File: src/rtl/debug_pkg.sv
// Shared debug-unit definitions: frame tags, sender state encoding and
// the default payload capacity (32 registers x 4 bytes).
package debug_pkg;

  localparam int MAX_BYTES_DEFAULT = 128;

  localparam logic [7:0] TAG_REGS   = 8'h01;
  localparam logic [7:0] TAG_IF_ID  = 8'h02;
  localparam logic [7:0] TAG_ID_EX  = 8'h03;
  localparam logic [7:0] TAG_EX_MEM = 8'h04;
  localparam logic [7:0] TAG_MEM_WB = 8'h05;
  localparam logic [7:0] TAG_MEM    = 8'h06;

  typedef enum logic [2:0] {
    ST_IDLE,
    ST_TAG,
    ST_LEN,
    ST_PAYLOAD,
    ST_CSUM
  } tx_state_e;

endpackage

File: src/rtl/debug_frame_tx.sv
// Framed byte sender: snapshots a wide debug vector on i_start and emits
// tag, length, payload (LSB byte first) and a two's-complement checksum
// through the UART tx_start/tx_done handshake. All outputs are registered.
module debug_frame_tx
  import debug_pkg::*;
#(
  parameter int MAX_BYTES = MAX_BYTES_DEFAULT,
  parameter int DATA_W    = MAX_BYTES * 8
) (
  input  logic              i_clk,
  input  logic              i_reset,
  input  logic              i_start,
  input  logic [7:0]        i_tag,
  input  logic [7:0]        i_len,
  input  logic [DATA_W-1:0] i_data,
  input  logic              i_tx_done,
  output logic              o_tx_start,
  output logic [7:0]        o_tx_data,
  output logic              o_busy,
  output logic              o_done
);

  localparam int         OFF_W   = (DATA_W > 1) ? $clog2(DATA_W) : 1;
  localparam logic [7:0] MAX_LEN = 8'(MAX_BYTES);

  tx_state_e         state_q, state_d;
  logic [DATA_W-1:0] snap_q, snap_d;
  logic [7:0]        len_q, len_d;
  logic [7:0]        idx_q, idx_d;
  logic [7:0]        sum_q, sum_d;
  logic              tx_start_q, tx_start_d;
  logic [7:0]        tx_data_q, tx_data_d;
  logic              busy_q, busy_d;
  logic              done_q, done_d;

  logic [OFF_W-1:0]  bit_off;
  logic [7:0]        payload_byte;

  // Next-state and next-output logic for the frame sequencer.
  always_comb begin
    // NOTE: every signal gets a default first so no path leaves it unassigned (no latches).
    state_d      = state_q;
    snap_d       = snap_q;
    len_d        = len_q;
    idx_d        = idx_q;
    sum_d        = sum_q;
    tx_start_d   = 1'b0;
    tx_data_d    = tx_data_q;
    done_d       = 1'b0;
    bit_off      = OFF_W'({idx_q, 3'b000});
    payload_byte = snap_q[bit_off +: 8];

    case (state_q)
      ST_IDLE: begin
        // Start wins over a coincident tx_done; tx_done alone is ignored here.
        if (i_start) begin
          snap_d     = i_data;
          len_d      = (i_len > MAX_LEN) ? MAX_LEN : i_len;
          idx_d      = 8'd0;
          sum_d      = i_tag;
          tx_data_d  = i_tag;
          tx_start_d = 1'b1;
          state_d    = ST_TAG;
        end
      end
      ST_TAG: begin
        if (i_tx_done) begin
          tx_data_d  = len_q;
          sum_d      = sum_q + len_q;
          tx_start_d = 1'b1;
          state_d    = ST_LEN;
        end
      end
      ST_LEN: begin
        if (i_tx_done) begin
          tx_start_d = 1'b1;
          if (len_q == 8'd0) begin
            tx_data_d = 8'h00 - sum_q;
            state_d   = ST_CSUM;
          end else begin
            tx_data_d = snap_q[7:0];
            idx_d     = 8'd1;
            state_d   = ST_PAYLOAD;
          end
        end
      end
      ST_PAYLOAD: begin
        if (i_tx_done) begin
          // The byte still held on tx_data is the one that just finished.
          sum_d      = sum_q + tx_data_q;
          tx_start_d = 1'b1;
          if (idx_q == len_q) begin
            tx_data_d = 8'h00 - sum_d;
            state_d   = ST_CSUM;
          end else begin
            tx_data_d = payload_byte;
            idx_d     = idx_q + 8'd1;
          end
        end
      end
      ST_CSUM: begin
        if (i_tx_done) begin
          done_d  = 1'b1;
          state_d = ST_IDLE;
        end
      end
      default: state_d = ST_IDLE;
    endcase

    busy_d = (state_d != ST_IDLE);
  end

  // Control and output registers; reset abandons any frame in flight.
  always_ff @(posedge i_clk or posedge i_reset) begin
    if (i_reset) begin
      state_q    <= ST_IDLE;
      len_q      <= 8'd0;
      idx_q      <= 8'd0;
      sum_q      <= 8'd0;
      tx_start_q <= 1'b0;
      tx_data_q  <= 8'h00;
      busy_q     <= 1'b0;
      done_q     <= 1'b0;
    end else begin
      // NOTE: sequential state uses non-blocking assignments so all flops update together.
      state_q    <= state_d;
      len_q      <= len_d;
      idx_q      <= idx_d;
      sum_q      <= sum_d;
      tx_start_q <= tx_start_d;
      tx_data_q  <= tx_data_d;
      busy_q     <= busy_d;
      done_q     <= done_d;
    end
  end

  // Wide snapshot register, loaded only when a frame is accepted.
  always_ff @(posedge i_clk) begin
    // NOTE: the snapshot is left unreset; it is always written before any byte is read from it.
    snap_q <= snap_d;
  end

  assign o_tx_start = tx_start_q;
  assign o_tx_data  = tx_data_q;
  assign o_busy     = busy_q;
  assign o_done     = done_q;

endmodule
File: config.mk
export PLATFORM = ihp-sg13g2
export DESIGN_NAME = debug_frame_tx
export DESIGN_NICKNAME = d
export VERILOG_FILES = /design/src/rtl/debug_pkg.sv /design/src/rtl/debug_frame_tx.sv
export SDC_FILE = /design/constraint.sdc
export NUM_CORES = 1
export LEC_CHECK = 0
export BUFFER_PORTS_ARGS = -buffer_cell sg13g2_buf_2
export CORE_ASPECT_RATIO = 2
export CORE_MARGIN = 20
export CORE_UTILIZATION = 56
export CTS_CLUSTER_DIAMETER = 100
export DETAILED_ROUTE_END_ITERATION = 10
export PLACE_DENSITY = 0.9
export SKIP_LAST_GASP = 1
export SYNTH_ARGS = -nofsm -noshare
export SYNTH_HDL_FRONTEND = slang
export SYNTH_SLANG_ARGS = --single-unit
File: constraint.sdc
create_clock -name i_clk -period 2.4 [get_ports i_clk]
set_clock_uncertainty 0.1 [all_clocks]
set_input_delay 0.12 -clock i_clk [delete_from_list [all_inputs] [get_ports i_clk]]
set_output_delay 0.12 -clock i_clk [all_outputs]
set_load 0.02 [all_outputs]
* Yosys cells after proc, flatten, opt, wreduce, memory -nomap -nowiden
Index checks and enable logic that the tools add are counted.
Widths: inputs -> output; s select.
** Word-level totals
- Bits in registers :: 1062
- Input bits :: 1044
- Output and inout port bits :: 11
- Word-level logic and storage cells :: 67
** Cells by class
- Add/sub/neg operators :: 5
- $lt $le $gt $ge :: 1
- Equal/unequal tests :: 11
- Shift operators :: 1
- Mux-type cells :: 29
- Reductions and logical operators :: 11
** Operators by type and width (number)
- $shiftx 1024x11->8 :: 1
- $mux 8 :: 14
- $pmux 8 s3 :: 2
- $pmux 8 s4 :: 1
- $mux 3 :: 7
- $add 8x8->8 :: 2
- $sub 1x8->8 const A :: 2
- $pmux 3 s5 :: 1
- $ne 2x2->1 const B :: 6
- $reduce_bool 3->1 :: 3
- $add 8x1->8 const B :: 1
- $eq 8x8->1 :: 1
- $gt 8x8->1 const B :: 1
- $logic_not 8->1 :: 1
- $eq 3x2->1 const B :: 2
- $reduce_and 6->1 :: 1
- $reduce_and 5->1 :: 1
- $reduce_and 4->1 :: 1
- $reduce_bool 4->1 :: 1
- $eq 3x1->1 const B :: 1
- $eq 3x3->1 const B :: 1
- $logic_not 3->1 :: 1
- $mux 1 :: 3
- $reduce_or 3->1 :: 1
- other kinds (2) :: 2

* Logic depth before layout (Yosys ltp)
Gate-level depths: netlist (run 1).
- Depth in word-level cells :: 5
- Depth in mapped cells :: 13

* Least setup slack after synthesis (run 1)
OpenSTA, ideal clock, no wires.
- Path type :: reg2reg
- Start point :: reg idx_q[2]
- End point :: reg tx_data_q[0] (netlist: o_tx_data[0])
- Arrival time :: 1507 ps
- Required time :: 2180 ps
- Slack :: 673 ps
- Stages on the path, launching flop included :: 11
- Clock period less this slack :: 1727 ps
- Path through :: dfrbpq_1 buf_4 buf_4 buf_4 buf_4 mux4_1 mux4_1 mux4_1 mux2_1 nand2_1 nand2_1
** Between the ends
- Cells in the longest elaborated chain, start to end :: 4
** Ends and longest elaborated chain
- start, declared :: line debug_frame_tx.sv:29 : logic [7:0] idx_q, idx_d;
- start signal, assigned :: line debug_frame_tx.sv:128 : idx_q <= idx_d;
- $shiftx 1024x11->8 / $eq 8x8->1 (equally long branches) :: line debug_frame_tx.sv:51, debug_frame_tx.sv:92
- $mux 8 * :: line debug_frame_tx.sv:92 : if (idx_q == len_q) begin
- $mux 8 * :: line debug_frame_tx.sv:88 : if (i_tx_done) begin
- $pmux 8 s4 * :: line debug_frame_tx.sv:53 : case (state_q)
- end signal, assigned :: line debug_frame_tx.sv:131 : tx_data_q <= tx_data_d;
- end, declared :: line debug_frame_tx.sv:32 : logic [7:0] tx_data_q, tx_data_d;
Mark *: on every way between the ends. The rest lies on a longest branch, timed or not. The select of a mux whose other input is x is not followed.
A chain may end at the register's enable or synchronous reset.

* Worst setup path after layout (run 1)
- Start point :: reg state_q[0]
- End point :: reg len_q[2]
** Between the ends
- Cells in the longest elaborated chain, start to end :: 2
** Ends and longest elaborated chain
- start, declared :: line debug_frame_tx.sv:26 : tx_state_e state_q, state_d;
- start signal, assigned :: line debug_frame_tx.sv:126 : state_q <= state_d;
- $logic_not 3->1 :: line debug_frame_tx.sv:53
- $reduce_and 2->1 (no source line)
- end signal, assigned :: line debug_frame_tx.sv:127 : len_q <= len_d;
- end, declared :: line debug_frame_tx.sv:28 : logic [7:0] len_q, len_d;
No other way between the ends.

==> flow_summary.toml, run 1 <==
[run_status]
outcome = "finished with violations"
violations = "max-fanout violations"

[global_routing]
grt.total_usage_pct = 23.7
overflow = 0
grt_pass1_vias = 47310
grt_max_degree = 17
antenna_found_initial = 13
grt_pass1_wl_um = 495000

[layout]
mostFrequentLayoutCell = "buf_2"
drive_above_1_share_pct = 21.0
fin_nets = 7770
area_growth_pct = 47.9
stdcell_count = 6734
final_cell_mix = "buf_2, mux2_1, dfrbpq_1, dlygate4sd3_1, tiehi"
final_core_util_pct = 83.8
fill_cells = 3737

[sta]
hold_viol = 0
fin_crit_sh_pct = 97.2
setup_viol = 0
finalMaxSlewViolations = 0
fmax_mhz = 429
rsz0062_at_grt = "true"
final.min_clock_period_ns = 2.33
tightestPinTransition_ns = 0.474
drv_fanout = 1
slew_headroom_pct = 81.1

[worst_setup_path]
r2r_start = "state_q[0]"
regToRegSetupSlack_ns = 0.07
setup.worst_path.end = "len_q[2]"
worstSetupEndpointType = "flop"
worst_ep_required_time_ns = 2.58
r2r_end = "len_q[2]"
cp_max_fo = 7
crit_type = "reg2reg"
worstPathArrival_ns = 2.52
reg2reg_depth = 10
crit_start = "state_q[0]"
startpoint_type = "flop"

[routing]
vias = 49969
drt_iter0_markers = 7041
dr.pass1.iters = 5
wl_um = 390000
wl_per_cell_um = 57.9
via_per_inst = 7.42
antenna_left = 0
post-route-drc-count = 0

[hold_path]
min-delay-start = "i_data[441]"
hp-class = "in2reg"

[power_and_ir_drop]
ir_worst_vdd_v = 0.0128
p_leak_nw = 3270
power_density_nw_per_um2 = 631

[place]
place_hpwl_um = 208000
dp_cells = 5483
gp_congestion = 0.710
numPortBuffers = 1054

[synth]
seq_area_frac_synth_pct = 57.3
ys_types = 37
synthCells = 3261
avgSynthCellArea_um2 = 27.9
syn_area_um2 = 90900
synth.ff_latch_count = 1062
ys.flop_type = "dfrbpq_1"
synth_warnings = 1

[cts]
cts_setup_buffers = 0
cts_buffer_depth = 4
cts.sinks = 1062
cts_tree = "built"
clk_pin_slew_ns = 0.03
numCtsBuffers = 182
cts_root_buffer = "buf_16"
insertion_delay_ns = 0.44
ctsHtreeMaxLevel = 5

[floorplanning]
start_util_pct = 56.7
die_x_um = 325
core_region_area_um2 = 160000
dieArea_um2 = 198000
die_y_um = 610
pin_count = 1055
taps = 0
rows = 149

[job]
cap_violations = 0
power by group:
part	internal, W	total, W	switching [W]
combinational	0.0132	0.0251	0.0119
sequential	0.0362	0.0419	0.00566
clock	0.0114	0.0179	0.00654
total	0.0607	0.0848	0.0241
layout make-up:
cell class / count / area [um^2] / share of cell area [%]
Multi-Input combinational cell: 1888 / 35500 / 26.4
Tie cell: 1024 / 7430 / 5.53
Inverter: 28 / 158 / 0.117
Timing Repair Buffer: 2540 / 30800 / 22.9
Clock buffer: 187 / 8480 / 6.31
Clock inverter: 1 / 7.26 / 0.00540
Antenna cell: 4 / 21.8 / 0.0162
Sequential cell: 1062 / 52000 / 38.7
cell families (layout without fill, tap and decap cells):
| kind of cell | count (synthesis) | in the layout | share of synthesized area, % |
|---|---|---|---|
| muxes | 1356 | 1356 | 33.3 |
| DFF | 1062 | 1062 | 57.3 |
| buffers and inverters | 310 | 2756 | 3.68 |
| and+or+nand+nor | 261 | 261 | 2.49 |
| AOI/OAI and AO/OA | 233 | 233 | 2.61 |
| xor gates and xnor gates | 38 | 38 | 0.607 |
| other | 1 | 1028 | 0.00799 |
state kept, by name (all words and copies together) (netlist names):
name and cells:
snap_q 1024, sum_q 8, idx_q 8, len_q 8
o_tx_start 1, o_tx_data 8, state_q 3, o_busy 1
o_done 1
synthesized netlist by cell type (all sizes together), types with 48 or more instances:
library cell / n / area share [%]
a22oi: 48 / 0.57
buf: 282 / 3.5
mux2: 1071 / 21
nand2: 62 / 0.50
o21ai: 98 / 0.98
dfrbpq: 1062 / 57
a21oi: 51 / 0.51
mux4: 285 / 12
nor2: 62 / 0.51
metrics by stage:
| step | hold WS [ns] | total power (W) | TNS (ns) | setup slack (ns) | cell area [um^2] |
|---|---|---|---|---|---|
| 4_1_cts | 0.0286 | 0.0796 | 0 | 0.106 | 134000 |
| 6_report | 0.149 | 0.0848 | 0 | 0.0678 | 134000 |
| 3_5_place_dp | 0.209 | 0.0609 | -0.00584 | -0.00584 | 109000 |
| 5_1_grt | -0.0173 | 0.0860 | 0 | 0.00678 | 134000 |
| 2_1_floorplan | 0.123 | 0.0539 | 0 | 0.673 | 98300 |
| 3_3_place_gp | 0.202 | 0.0602 | 0 | 0.230 | 109000 |
worst min path at each step:
stage,to,cells after the start,slack [ns]
floorplan,len_q[2],2,0.12
CTS,snap_q[419],3,0.03
detailed placement,snap_q[524],2,0.21
global route,snap_q[992],3,-0.02
finish,snap_q[441],3,0.15
global placement,idx_q[7],1,0.20
repair_timing:
item                                    in CTS  in global routing
hold buffers                              1051                  8
endpoints found under the hold margin     1058                  8
endpoints found under the setup margin       2                 25
resized for setup                            3                  7
routing by layer:
layer | global-route usage [%] | routed length (um) | vias to the layer above
Metal5 | 0.198 | 2900 | -
Metal4 | 7.32 | 63100 | 285
Metal3 | 33.0 | 149000 | 5369
Metal2 | 57.5 | 175000 | 25068
Metal1 | - | - | 19247
worst max-delay path, cell delays in order, from the launching register on:
cell and delay, ns:
dfrbpq_1 0.23, inv_2 0.08, nand2_1 0.15, nor3_2 0.23, buf_16 0.15, buf_2 0.13, buf_1 0.21, buf_1 0.22
nand3b_1 0.17, dlygate4sd3_1 0.46, o21ai_1 0.05
Note: power is estimated with default switching activity, not from simulation.
==> run 2: changes to the inputs <==
==> constraint.sdc (replaced) <==
create_clock -name i_clk -period 2.4 [get_ports i_clk]
set_clock_uncertainty 0.1 [all_clocks]
set_input_delay 0.48 -clock i_clk [delete_from_list [all_inputs] [get_ports i_clk]]
set_output_delay 0.48 -clock i_clk [all_outputs]
set_load 0.02 [all_outputs]
==> flow_summary.toml, run 2 (synthesis results as in run 1) <==
[global_routing]
use_metal4_pct = 4.29
overflow = 0
antenna_found_initial = 5
grt_max_degree = 17
grt_pass1_vias = 40483
metal3_usage_pct = 26.8
grt_pass1_wl_um = 406000
busiest_layer = "Metal2"
use_metal2_pct = 48.9
grt.total_usage_pct = 19.3

[worst_setup_path]
critical_path_buf_inv_count = 3
path_cells = "buf_4 -> buf_2 -> buf_8 -> mux2_1 -> a221oi_1 -> or2_1 -> a221oi_1 -> mux4_1 -> a22oi_1 -> o21ai_1"
critPathMaxStageDelay_ns = 0.51
worstPathArrival_ns = 2.49
critical-path-slowest-cell = "a221oi_1"
cp_max_fo = 8
regToRegSetupSlack_ns = 0.09
worstSetupEndpointType = "flop"
reg2reg_depth = 10
startpoint_type = "flop"
r2r_end = "o_tx_data[3]"
crit_family = "compound AO/OA/AOI/OAI gates"
worst_ep_required_time_ns = 2.58
r2r_start = "idx_q[2]"
crit_type = "reg2reg"
cp_common_cell = "a221oi_1"

[sta]
final.setup.tns_ns = 0
tightestPinTransition_ns = 0.615
final.min_clock_period_ns = 2.31
finalMaxSlewViolations = 0
setup_viol = 0
rsz0062_at_grt = "false"
drv_fanout = 1
fmax_mhz = 433
hold_viol = 0
slew_headroom_pct = 75.5
fin_crit_sh_pct = 96.2

[cts]
cts_setup_buffers = 0
numCtsBuffers = 183
insertion_delay_ns = 0.45
cts.sinks = 1062
cts_tree = "built"
cts_root_buffer = "buf_16"
clk_pin_slew_ns = 0.03
ctsHtreeMaxLevel = 5
cts_buffer_depth = 4

[routing]
dr.pass1.iters = 5
via_per_inst = 7.19
vias = 42896
drt_iter0_markers = 4871
antenna_left = 0
post-route-drc-count = 0
wl_per_cell_um = 53.4
wl_um = 319000

[hold_path]
hold_end = "snap_q[669]"
hp-class = "in2reg"
hold_depth = 2
min-delay-start = "i_data[669]"

[run_status]
outcome = "finished with violations"
violations = "max-fanout violations"

[floorplanning]
core_region_area_um2 = 160000
die_x_um = 325
pin_count = 1055
die_y_um = 610
taps = 0
start_util_pct = 56.7
dieArea_um2 = 198000
rows = 149

[layout]
final_core_util_pct = 76.3
fin_nets = 7005
top_register = "snap_q"
drive_above_1_share_pct = 24.0
final_cell_mix = "buf_2, mux2_1, dfrbpq_1, tiehi, dlygate4sd3_1"
area_growth_pct = 34.5
mostFrequentLayoutCell = "buf_2"
largest_register_ffs = 1024

[place]
numPortBuffers = 1054
gp_congestion = 0.708
place_hpwl_um = 207000

[power_and_ir_drop]
p_total_w = 0.0818
power_density_nw_per_um2 = 669
ir_worst_vdd_v = 0.0140
p_leak_nw = 3660

[job]
cap_violations = 0
==> run 2: cell types whose count changed in the layout (fill, tap and decap cells not counted), moves of 2 or more <==
cell / previous run / this run
buf_4: 20 / 29
buf_8: 25 / 39
dlygate4sd3_1: 1059 / 291
buf_1: 274 / 255
antennanp: 4 / 2
buf_16: 189 / 191
==> run 2: final cells by class <==
type                       instances  area, um^2
antenna                            2        10.9
clock buffer                     191        8640
clock inverter                     1        7.26
fill                            5037       38100
inverter                          28         158
multi-input combinational       1888       35500
sequential                      1062       52000
tie                             1024        7430
timing repair buffer            1774       18500
==> run 2: where the power goes <==
group / switching [W] / internal, W
Combinational: 0.0105 / 0.0125
Sequential: 0.00478 / 0.0362
Clock: 0.00629 / 0.0116
==> run 2: worst max-delay path by stage <==
stage	start	end	slack, ns	cells after the start
after floorplan	idx_q[2]	o_tx_data[0]	0.67	10
after global placement	idx_q[2]	o_tx_data[3]	0.11	10
after detailed placement	idx_q[2]	o_tx_data[3]	0.11	10
after CTS	idx_q[2]	o_tx_data[3]	0.07	10
after global routing	idx_q[2]	o_tx_data[3]	0.03	10
final	idx_q[2]	o_tx_data[3]	0.09	10
==> run 2: per-stage QoR <==
stage	worst slack, ns	area (um^2)	instances	hold WS (ns)
2_1_floorplan	0.673	98300	4284	0.183
3_3_place_gp	0.115	109000	5483	0.197
3_5_place_dp	0.105	109000	5485	0.201
4_1_cts	0.0724	121000	5901	0.0000132
5_1_grt	0.0252	122000	5968	-0.00817
6_report	0.0907	122000	5970	0.133
==> run 2: what timing repair did <==
action / 4_1_cts / 5_1_grt
hold buffers: 224 / 67
hold endpoints to repair: 224 / 67
endpoints found under the setup margin: 0 / 1
resized for setup: 0 / 5
==> run 2: metal layers <==
layer | wire length, um | up-vias
Metal1 | - | 17745
Metal2 | 153000 | 21448
Metal3 | 123000 | 3602
Metal4 | 42100 | 101
Metal5 | 756 | -
==> run 3: changes to the inputs <==
--- a/config.mk
+++ b/config.mk
@@ -8,10 +8,10 @@
 export BUFFER_PORTS_ARGS = -buffer_cell sg13g2_buf_2
 export CORE_ASPECT_RATIO = 2
 export CORE_MARGIN = 20
-export CORE_UTILIZATION = 56
+export CORE_UTILIZATION = 40
 export CTS_CLUSTER_DIAMETER = 100
 export DETAILED_ROUTE_END_ITERATION = 10
-export PLACE_DENSITY = 0.9
+export PLACE_DENSITY = 0.71
 export SKIP_LAST_GASP = 1
 export SYNTH_ARGS = -nofsm -noshare
 export SYNTH_HDL_FRONTEND = slang
==> constraint.sdc (replaced) <==
create_clock -name i_clk -period 2 [get_ports i_clk]
set_clock_uncertainty 0.1 [all_clocks]
set_input_delay 0.4 -clock i_clk [delete_from_list [all_inputs] [get_ports i_clk]]
set_output_delay 0.4 -clock i_clk [all_outputs]
set_load 0.02 [all_outputs]
==> flow_summary.toml, run 3 (synthesis results as in run 1) <==
[layout]
top_register = "snap_q"
fin_nets = 7807
drive_above_1_share_pct = 23.6
layout.area.seq_um2 = 52000
multi_input_area_um2 = 35600
final_cell_mix = "buf_2, mux2_1, dfrbpq_1, tiehi, dlygate4sd3_1"
area_growth_pct = 50.4
stdcell_count = 6783
largest_register_ffs = 1024
design_area_um2 = 137000
fill_cells = 9729
mostFrequentLayoutCell = "buf_2"

[sta]
rsz0062_at_grt = "true"
finalMaxSlewViolations = 0
final.min_clock_period_ns = 1.99
fmax_mhz = 502
drv_fanout = 1
hold_viol = 0
setup_slack_ns = 0.00916
fin_crit_sh_pct = 99.5
tightestPinTransition_ns = 0.532
setup_viol = 0
slew_headroom_pct = 78.8
fin_hold_ws_ns = 0.0934

[floorplanning]
die_x_um = 377
rows = 177
taps = 0
die_y_um = 714
start_util_pct = 40.4
pin_count = 1055
dieArea_um2 = 269000
core_region_area_um2 = 225000

[power_and_ir_drop]
switching_share_pct = 24.0
pwr-share-clk_pct = 21.2
comb_power_share_pct = 29.8
p_leak_nw = 7030
ir_worst_vdd_v = 0.0173
p_switching_w = 0.0236
p_total_w = 0.0982
seqPwrFrac_pct = 49.0
power_density_nw_per_um2 = 718
p_int_w = 0.0746

[worst_setup_path]
crit_type = "reg2reg"
startpoint_type = "flop"
crit_family = "compound AO/OA/AOI/OAI gates"
critPathMaxStageDelay_ns = 0.24
worstPathArrival_ns = 2.20
critical-path-slowest-cell = "dfrbpq_1"
cp_common_cell = "o21ai_1"
cp_max_fo = 8
critical_path_buf_inv_count = 2
path_cells = "buf_8 -> buf_2 -> mux2_1 -> o21ai_1 -> a21oi_1 -> nor3_2 -> o21ai_1 -> a21oi_2 -> mux4_1 -> mux2_1 -> o21ai_1"
reg2reg_depth = 11
worstSetupEndpointType = "flop"
worst_ep_required_time_ns = 2.21
path_depth = 11

[routing]
vias = 41125
post-route-drc-count = 0
dr.pass1.iters = 5
wl_per_cell_um = 44.1
wl_um = 299000
via_per_inst = 6.06
antenna_left = 0
drt_iter0_markers = 3115

[cts]
cts_root_buffer = "buf_16"
numCtsBuffers = 183
ctsHtreeMaxLevel = 5
cts_buffer_depth = 4
insertion_delay_ns = 0.42
clk_pin_slew_ns = 0.03
cts.sinks = 1062
cts_tree = "built"

[place]
place_hpwl_um = 219000
place_area_um2 = 111000
place_ws_ns = -0.214
numPortBuffers = 1054
gp_congestion = 0.710
dp_cells = 5560

[global_routing]
overflow = 0
grt_pass1_wl_um = 407000
grt.total_usage_pct = 14.0
grt_max_degree = 17
antenna_found_initial = 27
grt_pass1_vias = 42692

[run_status]
outcome = "finished with violations"
violations = "max-fanout violations"

[hold_path]
hold_depth = 2
hp-class = "in2reg"

[job]
cap_violations = 0
[run 3: cell types whose count changed in the layout (fill, tap and decap cells not counted), moves of 5 or more]
cell,delta
a21oi_1,-11
mux2_2,+5
mux2_1,-5
buf_2,+15
a21oi_2,+11
buf_4,+41
buf_1,-37
buf_8,+52
buf_16,+21
antennanp,+11
dlygate4sd3_1,+709
[run 3: final timing paths]
check	from	to	slack, ns
setup / recovery	idx_q[1]	o_tx_data[1]	0.009
hold / removal	i_data[480]	snap_q[480]	0.09
setup reg to reg	idx_q[1]	o_tx_data[1]	0.009
hold reg to reg	snap_q[127]	snap_q[127]	0.21
max in group asynchronous	i_reset	len_q[4]	1.07
min in group asynchronous	i_reset	o_tx_data[1]	0.31
[run 3: final cells by class]
type | count | area share [%]
antenna | 13 | 0.0518
clock buffer | 190 | 6.31
clock inverter | 2 | 0.0106
inverter | 28 | 0.115
multi-input combinational | 1888 | 26.1
sequential | 1062 | 38.1
tie | 1024 | 5.44
timing repair buffer | 2576 | 23.9
[run 3: power groups by stage]
| stage | logic [W] | registers [W] | clock network, W |
|---|---|---|---|
| finish | 0.0292 | 0.0481 | 0.0208 |
| global route | 0.0312 | 0.0488 | 0.0216 |
| CTS | 0.0286 | 0.0478 | 0.0207 |
| detailed placement | 0.0269 | 0.0480 | 0 |
| global placement | 0.0266 | 0.0477 | 0 |
| floorplan | 0.0189 | 0.0458 | 0 |
[run 3: metrics by stage]
step	util [%]	TNS [ns]
5_1_grt	60.7	-0.613
3_3_place_gp	49.3	-0.762
4_1_cts	60.5	-0.0308
3_5_place_dp	49.3	-0.800
2_1_floorplan	-	0
6_report	60.7	0
[run 3: per-layer routing]
metal   up-vias  wire length [um]  global-route usage (%)
Metal3     1819            120000                    19.9
Metal4       38             21400                    1.99
Metal1    19365                 -                       -
Metal2    19903            158000                    35.6
Metal5        -               196                       0
[run 3: repair_timing]
item,in CTS,in global routing
gates resized for setup,45,44
setup buffers,8,15
gates cloned,0,0
setup endpoints to repair,8,15
hold endpoints to repair,998,2
pin swaps,6,17
hold buffers,998,2
